`src/rtl/risc_pkg.sv`:
```
// risc_pkg: shared opcodes, instruction field positions, issuer states and the word encoder.
package risc_pkg;
  localparam logic [5:0] OP_NOP = 6'd0;
  localparam logic [5:0] OP_ADD = 6'd1;
  localparam logic [5:0] OP_OR  = 6'd3;
  localparam logic [5:0] OP_AND = 6'd4;
  localparam logic [5:0] OP_XOR = 6'd5;
  localparam int OPC_HI = 31;
  localparam int OPC_LO = 26;
  localparam int RD_HI  = 20;
  localparam int RD_LO  = 16;
  localparam int RS2_HI = 15;
  localparam int RS2_LO = 11;
  localparam int RS1_HI = 10;
  localparam int RS1_LO = 6;
  localparam logic [31:0] NOP_WORD = 32'h0000_0000;
  typedef enum logic [1:0] {S_RST_HOLD, S_PRIME, S_RUN, S_PAUSE} state_e;
  function automatic logic [31:0] encode(input logic [5:0] op, input logic [4:0] rd, rs2, rs1);
    logic [31:0] w;
    w = NOP_WORD;
    w[OPC_HI:OPC_LO] = op;
    w[RD_HI:RD_LO] = rd;
    w[RS2_HI:RS2_LO] = rs2;
    w[RS1_HI:RS1_LO] = rs1;
    return w;
  endfunction
  function automatic logic op_legal(input logic [5:0] op);
    return op inside {OP_NOP, OP_ADD, OP_OR, OP_AND, OP_XOR};
  endfunction
endpackage

```
`src/rtl/risc_instr_issuer_if.sv`:
```
// risc_instr_issuer_if: host handshake, core drive and result return bundle of the issuer.
interface risc_instr_issuer_if #(parameter int FIFO_DEPTH = 8);
  localparam int LW = $clog2(FIFO_DEPTH) + 1;
  logic in_valid;
  logic in_ready;
  logic [5:0] in_opcode;
  logic [4:0] in_rd;
  logic [4:0] in_rs2;
  logic [4:0] in_rs1;
  logic hold;
  logic core_stall;
  logic [31:0] core_data_in;
  logic [31:0] core_data_out;
  logic res_valid;
  logic [4:0] res_rd;
  logic [31:0] res_data;
  logic [LW-1:0] fifo_level;
  logic err_illegal;
  modport master (
    output in_valid, in_opcode, in_rd, in_rs2, in_rs1, hold, core_data_out,
    input  in_ready, core_stall, core_data_in, res_valid, res_rd, res_data, fifo_level, err_illegal
  );
  modport slave (
    input  in_valid, in_opcode, in_rd, in_rs2, in_rs1, hold, core_data_out,
    output in_ready, core_stall, core_data_in, res_valid, res_rd, res_data, fifo_level, err_illegal
  );
endinterface

```
`src/rtl/risc_issue_fifo.sv`:
```
// risc_issue_fifo: synchronous FIFO with occupancy output and asynchronous reset.
module risc_issue_fifo #(
  parameter int DEPTH = 8,
  parameter int W = 32
) (
  input  logic clock,
  input  logic reset,
  input  logic push,
  input  logic pop,
  input  logic [W-1:0] wdata,
  output logic [W-1:0] rdata,
  output logic full,
  output logic empty,
  output logic [$clog2(DEPTH):0] level
);
  localparam int AW = $clog2(DEPTH);
  logic [W-1:0] mem [DEPTH];
  logic [AW-1:0] wp_q, wp_d, rp_q, rp_d;
  logic [AW:0] lvl_q, lvl_d;
  logic do_push, do_pop;
  assign full = lvl_q == (AW + 1)'(DEPTH);
  assign empty = lvl_q == '0;
  assign do_push = push && !full;
  assign do_pop = pop && !empty;
  assign rdata = mem[rp_q];
  assign level = lvl_q;
  always_comb begin
    wp_d = do_push ? wp_q + AW'(1) : wp_q;
    rp_d = do_pop ? rp_q + AW'(1) : rp_q;
    lvl_d = lvl_q + (AW + 1)'(do_push) - (AW + 1)'(do_pop);
  end
  always_ff @(posedge clock)
    if (do_push) mem[wp_q] <= wdata;
  always_ff @(posedge clock or posedge reset)
    if (reset) begin
      wp_q <= '0;
      rp_q <= '0;
      lvl_q <= '0;
    end else begin
      wp_q <= wp_d;
      rp_q <= rp_d;
      lvl_q <= lvl_d;
    end
endmodule

```
`src/rtl/risc_instr_issuer.sv`:
```
// risc_instr_issuer: encodes host ALU ops, streams them into risc_top and tags writeback results.
// Define RISC_HAZARD_INTERLOCK_EN to insert bubbles for heads that depend on the last two issues.
module risc_instr_issuer
  import risc_pkg::*;
#(
  parameter int FIFO_DEPTH = 8,
  parameter int PIPE_LAT = 2,
  parameter int STARTUP_STALL = 1
) (
  input logic clock,
  input logic reset,
  risc_instr_issuer_if.slave bus
);
  localparam int LW = $clog2(FIFO_DEPTH) + 1;
  state_e state_q, state_d;
  logic [7:0] cnt_q, cnt_d;
  logic [31:0] din_q, din_d, head, wdata, res_data_q, res_data_d;
  logic [PIPE_LAT-1:0] pv_q, pv_d;
  logic [PIPE_LAT-1:0][4:0] prd_q, prd_d;
  logic [4:0] res_rd_q, res_rd_d;
  logic res_v_q, res_v_d, err_q, err_d;
  logic run, acc, legal, push, pop, hz, full, empty, cur_v;
  logic [LW-1:0] level;
  assign run = state_q == S_RUN;
  assign acc = bus.in_valid && bus.in_ready;
  assign legal = op_legal(bus.in_opcode);
  assign push = acc && legal;
  assign pop = run && !empty && !hz;
  assign cur_v = din_q[OPC_HI:OPC_LO] != OP_NOP;
  assign wdata = encode(bus.in_opcode, bus.in_rd, bus.in_rs2, bus.in_rs1);
`ifdef RISC_HAZARD_INTERLOCK_EN
  // the word on the bus and the tracker's newest slot are the last two issues
  assign hz = !empty &&
    ((cur_v && (head[RS1_HI:RS1_LO] == din_q[RD_HI:RD_LO] || head[RS2_HI:RS2_LO] == din_q[RD_HI:RD_LO])) ||
     (pv_q[0] && (head[RS1_HI:RS1_LO] == prd_q[0] || head[RS2_HI:RS2_LO] == prd_q[0])));
`else
  assign hz = 1'b0;
`endif
  risc_issue_fifo #(.DEPTH(FIFO_DEPTH), .W(32)) u_fifo (
    .clock(clock),
    .reset(reset),
    .push(push),
    .pop(pop),
    .wdata(wdata),
    .rdata(head),
    .full(full),
    .empty(empty),
    .level(level)
  );
  always_comb begin
    state_d = state_q;
    cnt_d = cnt_q;
    case (state_q)
      S_RST_HOLD: state_d = S_PRIME;
      S_PRIME: begin
        cnt_d = cnt_q + 8'd1;
        state_d = cnt_q == 8'(STARTUP_STALL - 1) ? S_RUN : S_PRIME;
      end
      default: state_d = bus.hold ? S_PAUSE : S_RUN;
    endcase
    din_d = state_q == S_PAUSE ? din_q : (pop ? head : NOP_WORD);
    // the tracker only moves on cycles the core actually consumes data_in
    pv_d = run ? PIPE_LAT'({pv_q, cur_v}) : pv_q;
    prd_d = run ? (5 * PIPE_LAT)'({prd_q, din_q[RD_HI:RD_LO]}) : prd_q;
    res_v_d = run && pv_q[PIPE_LAT-1];
    res_rd_d = res_v_d ? prd_q[PIPE_LAT-1] : res_rd_q;
    res_data_d = res_v_d ? bus.core_data_out : res_data_q;
    err_d = err_q || (acc && !legal);
  end
  always_ff @(posedge clock or posedge reset)
    if (reset) begin
      state_q <= S_RST_HOLD;
      cnt_q <= '0;
      din_q <= NOP_WORD;
      pv_q <= '0;
      prd_q <= '0;
      res_v_q <= 1'b0;
      res_rd_q <= '0;
      res_data_q <= '0;
      err_q <= 1'b0;
    end else begin
      state_q <= state_d;
      cnt_q <= cnt_d;
      din_q <= din_d;
      pv_q <= pv_d;
      prd_q <= prd_d;
      res_v_q <= res_v_d;
      res_rd_q <= res_rd_d;
      res_data_q <= res_data_d;
      err_q <= err_d;
    end
  assign bus.in_ready = state_q != S_RST_HOLD && !full;
  assign bus.core_stall = !run;
  assign bus.core_data_in = din_q;
  assign bus.res_valid = res_v_q;
  assign bus.res_rd = res_rd_q;
  assign bus.res_data = res_data_q;
  assign bus.fifo_level = level;
  assign bus.err_illegal = err_q;
endmodule

```
`src/flat_wrapper.sv`:
```
// flat-port wrapper written by rule: the top's interface ports become plain ports
module risc_instr_issuer_flat import risc_pkg::*;
#(
  parameter int FIFO_DEPTH = 8,
  parameter int PIPE_LAT = 2,
  parameter int STARTUP_STALL = 1
)
  (clock, reset, bus_in_valid, bus_in_opcode, bus_in_rd, bus_in_rs2, bus_in_rs1, bus_hold, bus_core_data_out, bus_in_ready, bus_core_stall, bus_core_data_in, bus_res_valid, bus_res_rd, bus_res_data, bus_fifo_level, bus_err_illegal);
  risc_instr_issuer_if #(.FIFO_DEPTH(FIFO_DEPTH)) bus_i ();
  input logic clock;
  input logic reset;
  input wire logic [$bits(bus_i.in_valid)-1:0] bus_in_valid;
  input wire logic [$bits(bus_i.in_opcode)-1:0] bus_in_opcode;
  input wire logic [$bits(bus_i.in_rd)-1:0] bus_in_rd;
  input wire logic [$bits(bus_i.in_rs2)-1:0] bus_in_rs2;
  input wire logic [$bits(bus_i.in_rs1)-1:0] bus_in_rs1;
  input wire logic [$bits(bus_i.hold)-1:0] bus_hold;
  input wire logic [$bits(bus_i.core_data_out)-1:0] bus_core_data_out;
  output wire logic [$bits(bus_i.in_ready)-1:0] bus_in_ready;
  output wire logic [$bits(bus_i.core_stall)-1:0] bus_core_stall;
  output wire logic [$bits(bus_i.core_data_in)-1:0] bus_core_data_in;
  output wire logic [$bits(bus_i.res_valid)-1:0] bus_res_valid;
  output wire logic [$bits(bus_i.res_rd)-1:0] bus_res_rd;
  output wire logic [$bits(bus_i.res_data)-1:0] bus_res_data;
  output wire logic [$bits(bus_i.fifo_level)-1:0] bus_fifo_level;
  output wire logic [$bits(bus_i.err_illegal)-1:0] bus_err_illegal;
  assign bus_i.in_valid = bus_in_valid;
  assign bus_i.in_opcode = bus_in_opcode;
  assign bus_i.in_rd = bus_in_rd;
  assign bus_i.in_rs2 = bus_in_rs2;
  assign bus_i.in_rs1 = bus_in_rs1;
  assign bus_i.hold = bus_hold;
  assign bus_i.core_data_out = bus_core_data_out;
  assign bus_in_ready = bus_i.in_ready;
  assign bus_core_stall = bus_i.core_stall;
  assign bus_core_data_in = bus_i.core_data_in;
  assign bus_res_valid = bus_i.res_valid;
  assign bus_res_rd = bus_i.res_rd;
  assign bus_res_data = bus_i.res_data;
  assign bus_fifo_level = bus_i.fifo_level;
  assign bus_err_illegal = bus_i.err_illegal;
  risc_instr_issuer #(.FIFO_DEPTH(FIFO_DEPTH), .PIPE_LAT(PIPE_LAT), .STARTUP_STALL(STARTUP_STALL)) u_core (.clock(clock), .reset(reset), .bus(bus_i));
endmodule
```
`config.mk`:
```
export PLATFORM = ihp-sg13g2
export DESIGN_NAME = risc_instr_issuer_flat
export DESIGN_NICKNAME = d
export VERILOG_FILES = /design/src/rtl/risc_pkg.sv /design/src/rtl/risc_instr_issuer_if.sv /design/src/rtl/risc_issue_fifo.sv /design/src/rtl/risc_instr_issuer.sv /design/src/flat_wrapper.sv
export SDC_FILE = /design/constraint.sdc
export NUM_CORES = 1
export LEC_CHECK = 0
export ABC_AREA = 1
export BUFFER_PORTS_ARGS = -buffer_cell sg13g2_buf_1
export CAP_MARGIN = 20
export CORE_ASPECT_RATIO = 2
export CORE_MARGIN = 20
export CORE_UTILIZATION = 45
export CTS_CLUSTER_SIZE = 8
export DETAILED_ROUTE_END_ITERATION = 8
export HOLD_SLACK_MARGIN = 0.05
export PLACE_DENSITY = 0.73
export SYNTH_ARGS = -nofsm -noshare
export SYNTH_HDL_FRONTEND = slang
export SYNTH_SLANG_ARGS = --single-unit
export TNS_END_PERCENT = 1
```
`constraint.sdc`:
```
create_clock -name clock -period 2 [get_ports clock]
set_input_delay 0.2 -clock clock [delete_from_list [all_inputs] [get_ports clock]]
set_output_delay 0.2 -clock clock [all_outputs]
set_load 0.01 [all_outputs]
```
==> Word-level counts from Yosys, hierarchy flattened <==
Memory sizes are Yosys's and may differ from the RTL's.
Index checks and enable logic that the tools add are counted.
{ "classes": {"add_sub_neg": 5, "n_eq_ne": 8, "n_mux": 6, "reduce_logical": 20} }
{ "op_table": {"columns": ["op", "count"], "rows": [
  ["2-to-1 mux 32 bit", 1],
  ["== test 6 x 3 -> 1 bit, second input constant", 2],
  ["adder 8 x 1 -> 8 bit, second input constant", 1],
  ["logical AND 1 bit", 8],
  ["logical NOT 8 bit", 1],
  ["adder 3 x 1 -> 3 bit, second input constant", 2],
  ["== test 6 x 1 -> 1 bit, second input constant", 1],
  ["== test 6 x 2 -> 1 bit, second input constant", 1],
  ["logical NOT 6 bit", 1],
  ["nonzero test 6 bit", 1],
  ["nonzero test 5 bit", 1],
  ["adder 4 x 1 -> 4 bit", 1],
  ["== test 2 bit, second input constant", 2],
  ["== test 4 bit, second input constant", 1],
  ["logical NOT 1 bit", 4],
  ["logical NOT 4 bit", 1],
  ["one-hot mux 2 bit (2 select lines)", 1],
  ["subtractor 4 x 1 -> 4 bit", 1],
  ["2-to-1 mux 1 bit", 3],
  ["== test 2 x 1 -> 1 bit, second input constant", 1],
  ["logical NOT 2 bit", 1],
  ["2-to-1 mux 2 bit", 1],
  ["nonzero test 2 bit", 1],
  ["logical OR 1 bit", 1]
]} }
{ "word_totals": {"regBits": 103, "ramBits": 168, "in_bits": 57, "output_inout_bits": 77, "wordCells": 53, "memories": 1} }
{ "memory_table": {"columns": ["memory", "depth", "word_bits", "rd", "rd_clocked_by_memory_dff", "write_ports", "line_no", "rtl"], "rows": [
  ["u_core.u_fifo.mem", 8, 21, 1, 0, 1, "risc_issue_fifo.sv:17", "logic [W-1:0] mem [DEPTH];"]
]} }

==> Logic depth before layout (Yosys ltp) <==
Gate-level depths: netlist of the first run.
{ "logic_depth": {"ltp_word": 8, "depth_mapped": 12, "depth_no_buf": 12} }

==> By module <==
A second synthesis of the first run with hierarchy kept.
{ "hier_totals": {"cells_unflattened": 1570, "hier_area_um2": 29119.9} }
{ "by_module_without_submodules": {"columns": ["module", "instances", "cells_per_inst", "area_per_inst_um2", "seq_area_each_um2"], "rows": [
  ["risc_issue_fifo", 1, 1253, 22381.2, 13031.0],
  ["risc_instr_issuer", 1, 317, 6738.6, 4556.0]
]} }

==> Least setup slack after synthesis of the first run <==
Ideal clock, no wire load.
{ "synth_timing": {"path_type": "flip-flop to flip-flop", "startpoint": "reg u_core.u_fifo.lvl_q[1] (netlist: u_core.u_fifo.level[1])", "endpoint": "mem u_core.u_fifo.mem[3][11] in the netlist's numbering", "t_arrival_ns": 1.092, "slack_ns": 0.781, "path_stages_with_launch": 12, "path_cell_list": "dfrbpq_1 nor2_2 nand3_1 nand2_2 nor2b_2 nand2_2 nor2_2 nand2_2 nor2_2 buf_8 buf_16 a21oi_2"} }
{ "synth_via": {"elab_chain_cells": 8} }
{ "synth_lines": {"columns": ["item", "line_no", "rtl"], "rows": [
  ["start: declaration", "risc_issue_fifo.sv:19", "logic [AW:0] lvl_q, lvl_d;"],
  ["start signal: assignment", "risc_issue_fifo.sv:42", "lvl_q <= lvl_d;"],
  ["== test 4 bit *", "risc_issue_fifo.sv:21", "assign full = lvl_q == (AW + 1)'(DEPTH);"],
  ["logical NOT 1 bit *", "risc_issue_fifo.sv:23, risc_instr_issuer.sv:92", null],
  ["logical AND 1 bit", "risc_instr_issuer.sv:92", "assign bus.in_ready = state_q != S_RST_HOLD && !full;"],
  ["logical AND 1 bit", "risc_instr_issuer.sv:25", "assign acc = bus.in_valid && bus.in_ready;"],
  ["logical AND 1 bit", "risc_instr_issuer.sv:27", "assign push = acc && legal;"],
  ["logical AND 1 bit *", "risc_issue_fifo.sv:23", "assign do_push = push && !full;"],
  ["2-to-1 mux 1 bit *", "risc_issue_fifo.sv:33", "if (do_push) mem[wp_q] <= wdata;"],
  ["2-to-1 mux 1 bit (implied by the code) *", "risc_issue_fifo.sv:33", null],
  ["end: declaration", "risc_issue_fifo.sv:17", null]
]} }
Mark *: on every way between the ends. The rest lies on a longest branch, timed or not.

==> Worst setup path in the final report of the first run <==
{ "layout_timing": {"startpoint": "reg u_core.u_fifo.lvl_q[1] (netlist: u_core.u_fifo.level[1])", "endpoint": "mem u_core.u_fifo.mem[5][17] in the netlist's numbering"} }
The elaborated chain is that of the path after synthesis.

==> impl_metrics.ini, run 1 <==
[clocking]
clock-root-buffer = buf_16
numClockSinks = 260
cts_buffers = 42
insertion_delay_ps = 260
postCtsSetupBuffers = 0
ctsHtreeMaxLevel = 3
ctsHoldBuffers = 0
cts-resized-gates = 0
clk_pin_slew_ps = 20
clock_path_buffers = 3
cts_tree = built

[routing]
first_pass_iters = 5
via_per_inst = 5.742
wl_metal2_mm = 21.09
drc = 0
route.metal4.wl_mm = 1.436
drtIter0Drc = 395
wl_mm = 38.86
dr_wl_metal3_mm = 16.30
vias = 8842
wire_per_inst_um = 25.23
ant_nets = 0

[setup_path]
crit_chain = nor2_2, nand3_1, nand2_2, nor2b_2, nand2_2, nor2_2, nand2_1, buf_4, buf_1, nand2_1, o21ai_1
worstSetupPathType = flop to flop
max_stage_delay_ps = 260
worst_setup_path_end_kind = flop
cp-start-kind = flop
path_max_fanout = 8
startpoint = u_core.u_fifo.level[1]
required_ps = 2130
critical-path-slowest-cell = dfrbpq_1
critPathArrivalTime_ps = 1640
r2r-start = u_core.u_fifo.level[1]

[pwr]
cellPowerDensity_nw_per_um2 = 725.2
leakagePower_uw = 1.415
peakVddDrop_v = 0.01780

[global_route]
grt_pass1_vias = 8857
grt_antenna_before_repair = 0
gr-total-overflow = 0
grt_max_degree = 9
track_usage_pct = 7.805
grt_pass1_wl_mm = 60.21

[placement]
place_hpwl_mm = 29.83
portBuffers = 122
placed_area_um2 = 23180
finalWeightedCongestion = 0.4752

[sta]
min_period_ps = 1513
worst_pin_slew_ps = 277.3
finalSetupTns_ps = 0
fmax_mhz = 660.8
skew_ps = 6.588
hold_violations = 0
relSlewSlack_pct = 88.94
setup-violations-final = 0
drv_slew = 0
rsz0062_at_grt = false
period_share_pct = 75.67
drv_fanout = 0

[floorplan]
core_um2 = 45440
taps = 0
rows = 79
start_util_pct = 45.98
die_x_um = 192.4
io_pins = 134
die_area_um2 = 66310
die_h_um = 344.7

[worst_hold_path]
hp-start = bus_hold
hold_path.class = primary input to flop

[synthesis]
seq_area_frac_synth_pct = 60.97
yosys_warnings = 1
syn_area_per_cell_um2 = 18.17
syn-cell-area_um2 = 20890
yosys_register_bits = 260
synth_area_leaders = dfrbpq_1, o21ai_1, nand2_1
yosysTopAreaCell = dfrbpq_1
synth_cells = 1150
netlist.area_leader.share_pct = 60.97
ys_types = 33

[finish]
synthToLayoutAreaGrowth_pct = 21.65
stdcell_area_um2 = 25420
drive_gt1_share_pct = 6.883
antenna_cells = 0
final_nets = 1591

[flow_run]
max_cap_viol_count = 0

[status]
status = complete, no violations
routing by layer:
metal,part of all wire (%),track usage [%],vias up
Metal1,-,-,4608
Metal3,42,11.27,214
Metal4,3.7,0.3343,4
Metal5,0.077,0,-
Metal2,54,20.65,4016
registers in the layout, summed over array words and instances (netlist names):
register and count:
u_core.bus.res_valid 1, u_core.prd_q 10, u_core.bus.core_data_in 21, u_core.bus.res_data 32, u_core.bus.res_rd 5, u_core.cnt_q 8
u_core.u_fifo.level 4, u_core.state_q 2, u_core.u_fifo.mem 168, u_core.bus.err_illegal 1, u_core.pv_q 2, u_core.u_fifo.wp_q 3
u_core.u_fifo.rp_q 3
critical path: cells and delay by family, from the launching register on:
kind	cells	cell delay (ps)
DFF	1	260
buffers and inverters	2	260
AOI/OAI and AO/OA	1	70
and+or+nand+nor	8	780
per-stage QoR:
stage,hold slack (ps),setup WS [ps],cells,power [uW],utilization [%]
after floorplan,254.0,3.945,1327,12120,-
after global placement,266.2,467.9,1490,13160,51.02
after detailed placement,266.7,427.0,1490,13280,51.02
after CTS,81.97,501.6,1540,18470,55.94
after global routing,80.94,368.9,1540,19190,55.94
final,109.0,486.6,1540,18430,55.94
worst paths after layout:
check | endpoint | cells after the start | slack, ps
max | u_core.u_fifo.mem[5][17] | 11 | 490
max reg2reg | u_core.u_fifo.mem[5][17] | 11 | 490
min reg2reg | u_core.u_fifo.mem[5][19] | 2 | 270
min | u_core.state_q[0] | 3 | 110
max in group asynchronous | u_core.bus.core_data_in[8] | 4 | 1240
min in group asynchronous | u_core.u_fifo.level[1] | 3 | 390
synthesized netlist by cell type (all sizes together):
library cell	n
nand2b	73
and2	1
nor4	5
tiehi	1
a22oi	25
dfrbpq	260
o21ai	127
nor3	4
nand4	1
xor2	4
inv	79
a21oi	92
tielo	1
buf	82
xnor2	13
nor2	84
nand2	138
nand3	106
nor2b	22
mux2	32
where the power goes:
part / internal, uW / switching, uW / total [uW]
clock: 3560 / 1600 / 5160
sequential: 9300 / 586 / 9880
combinational: 1370 / 2010 / 3390
total: 14200 / 4200 / 18400
cell type report:
| cell class | instances | area, um^2 |
|---|---|---|
| clock buffers | 49 | 2223 |
| clock inverters | 1 | 10.89 |
| fillers | 2395 | 20020 |
| inverters | 79 | 457.2 |
| multi-input cells | 727 | 6775 |
| flip-flops and latches | 260 | 12740 |
| tie cells | 179 | 1299 |
| repair buffers | 245 | 1914 |
cell families after synthesis:
group / synth area share [%]
simple gates: 17.27
flops: 60.97
compound gates: 11.20
buf+inv: 6.540
mux: 2.779
xor+xnor: 1.181
other cells: 0.06948
placed cells by master, fill, tap and decap left out, types with 3 or more instances in the layout:
master	netlist	final
inv_1	72	72
a22oi_1	25	25
xor2_1	4	4
a21oi_1	77	77
buf_16	2	49
a21oi_2	15	15
nand3_1	106	106
nor2b_1	20	20
buf_4	15	5
buf_8	6	5
nand2_1	133	133
nor3_1	3	3
nand2b_1	73	73
nor4_1	4	4
tiehi	1	168
nor2_2	5	5
buf_2	17	10
dfrbpq_1	260	260
inv_2	5	5
o21ai_1	127	127
nor2_1	79	79
buf_1	42	225
tielo	1	11
nand2_2	5	5
mux2_1	32	32
xnor2_1	13	13
Power figures use the tool's default switching activity.
==> run 2, diff against run 1 <==
--- a/config.mk
+++ b/config.mk
@@ -14,7 +14,7 @@
 export CTS_CLUSTER_SIZE = 8
 export DETAILED_ROUTE_END_ITERATION = 8
 export HOLD_SLACK_MARGIN = 0.05
-export PLACE_DENSITY = 0.73
+export PLACE_DENSITY = 0.7
 export SYNTH_ARGS = -nofsm -noshare
 export SYNTH_HDL_FRONTEND = slang
 export SYNTH_SLANG_ARGS = --single-unit
==> constraint.sdc (replaced) <==
create_clock -name clock -period 1.4 [get_ports clock]
set_input_delay 0.14 -clock clock [delete_from_list [all_inputs] [get_ports clock]]
set_output_delay 0.14 -clock clock [all_outputs]
set_load 0.01 [all_outputs]
==> run 2 against run 1 <==
Wire length grew 1.3%. Setup slack lost 380 ps. Clock power grew 43%. Global-route usage grew 0.095 points. Highest routed layer unchanged.
==> impl_metrics.ini, run 2 (synthesized netlist as in run 1, its figures left out) <==
[status]
status = complete, no violations

[setup_path]
required_ps = 1520
r2r_cells = 8
worstSetupPathType = flop to flop
critPathArrivalTime_ps = 1410
max_stage_delay_ps = 300
worst_setup_path_end_kind = flop
r2r_slack_ps = 110
regToRegEndpoint = u_core.bus.core_data_in[29]
critical-path-slowest-cell = dfrbpq_1
cpMostUsedCell = nand3_1
crit_chain = nand2_1, inv_1, buf_4, buf_1, a22oi_1, nand3_1, nand3_1, o21ai_1
r2r-start = u_core.u_fifo.rp_q[0]
cp-start-kind = flop
path_max_fanout = 8

[finish]
fillers = 2361
drive_gt1_share_pct = 10.22
synthToLayoutAreaGrowth_pct = 25.52
final_nets = 1627
max_flop_register = u_core.u_fifo.mem
layout_commonest_cell = dfrbpq_1
layout_common_cells = dfrbpq_1, buf_1, tiehi
antenna_cells = 0
largest_reg_flops = 168
seq_area_um2 = 12740
multi_input_area_um2 = 6775

[routing]
wl_mm = 39.37
wl_metal2_mm = 22.24
drtIter0Drc = 447
ant_nets = 0
first_pass_iters = 4
drc = 0
dr_wl_metal3_mm = 16.06
via_per_inst = 5.561
vias = 8764
route.metal4.wl_mm = 1.044
wire_per_inst_um = 24.98

[sta]
finalSetupTns_ps = 0
skew_ps = 6.467
worst_pin_slew_ps = 261.7
fmax_mhz = 776.1
relSlewSlack_pct = 89.56
setup-violations-final = 0
hold_violations = 0
drv_fanout = 0
min_period_ps = 1289
rsz0062_at_grt = true
period_share_pct = 92.04
drv_slew = 0

[floorplan]
die_area_um2 = 66310
rows = 79
start_util_pct = 45.98
die_h_um = 344.7
taps = 0
core_um2 = 45440
die_x_um = 192.4
io_pins = 134

[clocking]
clock-root-buffer = buf_16
numClockSinks = 260
ctsHtreeMaxLevel = 3
cts_tree = built
clock_path_buffers = 3
insertion_delay_ps = 260
cts_buffers = 42
clk_pin_slew_ps = 20

[worst_hold_path]
hold_depth = 2
hold_end = u_core.bus.res_data[29]
hp-start = bus_core_data_out[29]
hold_path.class = primary input to flop

[pwr]
cellPowerDensity_nw_per_um2 = 1017
peakVddDrop_v = 0.01715
leakagePower_uw = 1.380
power.total_uw = 26670

[global_route]
grt_antenna_before_repair = 0
gr-total-overflow = 0
track_usage_pct = 7.900
grt_pass1_wl_mm = 61.32
grt_pass1_vias = 9166
grt_max_degree = 9

[flow_run]
max_cap_viol_count = 0

[placement]
finalWeightedCongestion = 0.4782
place_hpwl_mm = 29.91
portBuffers = 122
[run 2: worst max-delay path by stage]
stage,cells past startpoint,to,slack (ps),from
floorplan,11,u_core.u_fifo.mem[3][11],180,u_core.u_fifo.level[1]
global placement,10,u_core.u_fifo.mem[1][3],50,bus_in_opcode[2]
detailed placement,10,u_core.u_fifo.mem[1][5],-20,bus_in_opcode[2]
CTS,10,u_core.u_fifo.mem[1][14],60,u_core.state_q[0]
global route,10,u_core.u_fifo.mem[1][14],-10,u_core.state_q[0]
finish,8,u_core.bus.core_data_in[29],110,u_core.u_fifo.rp_q[0]
[run 2: stage by stage]
stage / utilization [%] / hold WS [ps] / setup slack [ps] / cells / cell area, um^2
5_1_grt: 57.72 / 50.43 / -11.41 / 1576 / 26230
4_1_cts: 57.58 / 51.45 / 58.89 / 1572 / 26160
2_1_floorplan: - / 240.7 / 180.9 / 1327 / 22180
6_report: 57.72 / 76.48 / 111.4 / 1576 / 26230
3_5_place_dp: 52.31 / 267.7 / -20.38 / 1512 / 23770
3_3_place_gp: 52.31 / 264.5 / 52.62 / 1512 / 23770
[run 2: metal layers]
metal	track usage (%)	part of all wire, %
Metal2	21.25	56
Metal4	0.2006	2.7
Metal5	0	0.071
Metal3	11.24	41
[run 2: what timing repair did]
action | in CTS | in global routing
hold endpoints to repair | 10 | 2
setup buffers | 0 | 2
hold buffers | 10 | 2
resized for setup | 0 | 6
setup endpoints to repair | 0 | 77
[run 2: final cells by class]
type,count,share of cell area [%]
clock buffer,49,8.475
tie,179,4.954
timing repair buffer,281,10.36
inverter,79,1.750
multi-input combinational,727,25.83
sequential,260,48.59
clock inverter,1,0.04151
[run 2: worst max-delay path, delay by kind of cell (launching register included)]
| family | cells | cell delay [ps] |
|---|---|---|
| AOI/OAI and AO/OA | 2 | 160 |
| buffers and inverters | 3 | 430 |
| DFF | 1 | 300 |
| and+or+nand+nor | 3 | 260 |
[run 2: power breakdown]
group	total, uW	internal (uW)	switching, uW
clock	7400	5090	2310
sequential	14100	13300	781
combinational	5200	2250	2950
total	26700	20600	6050
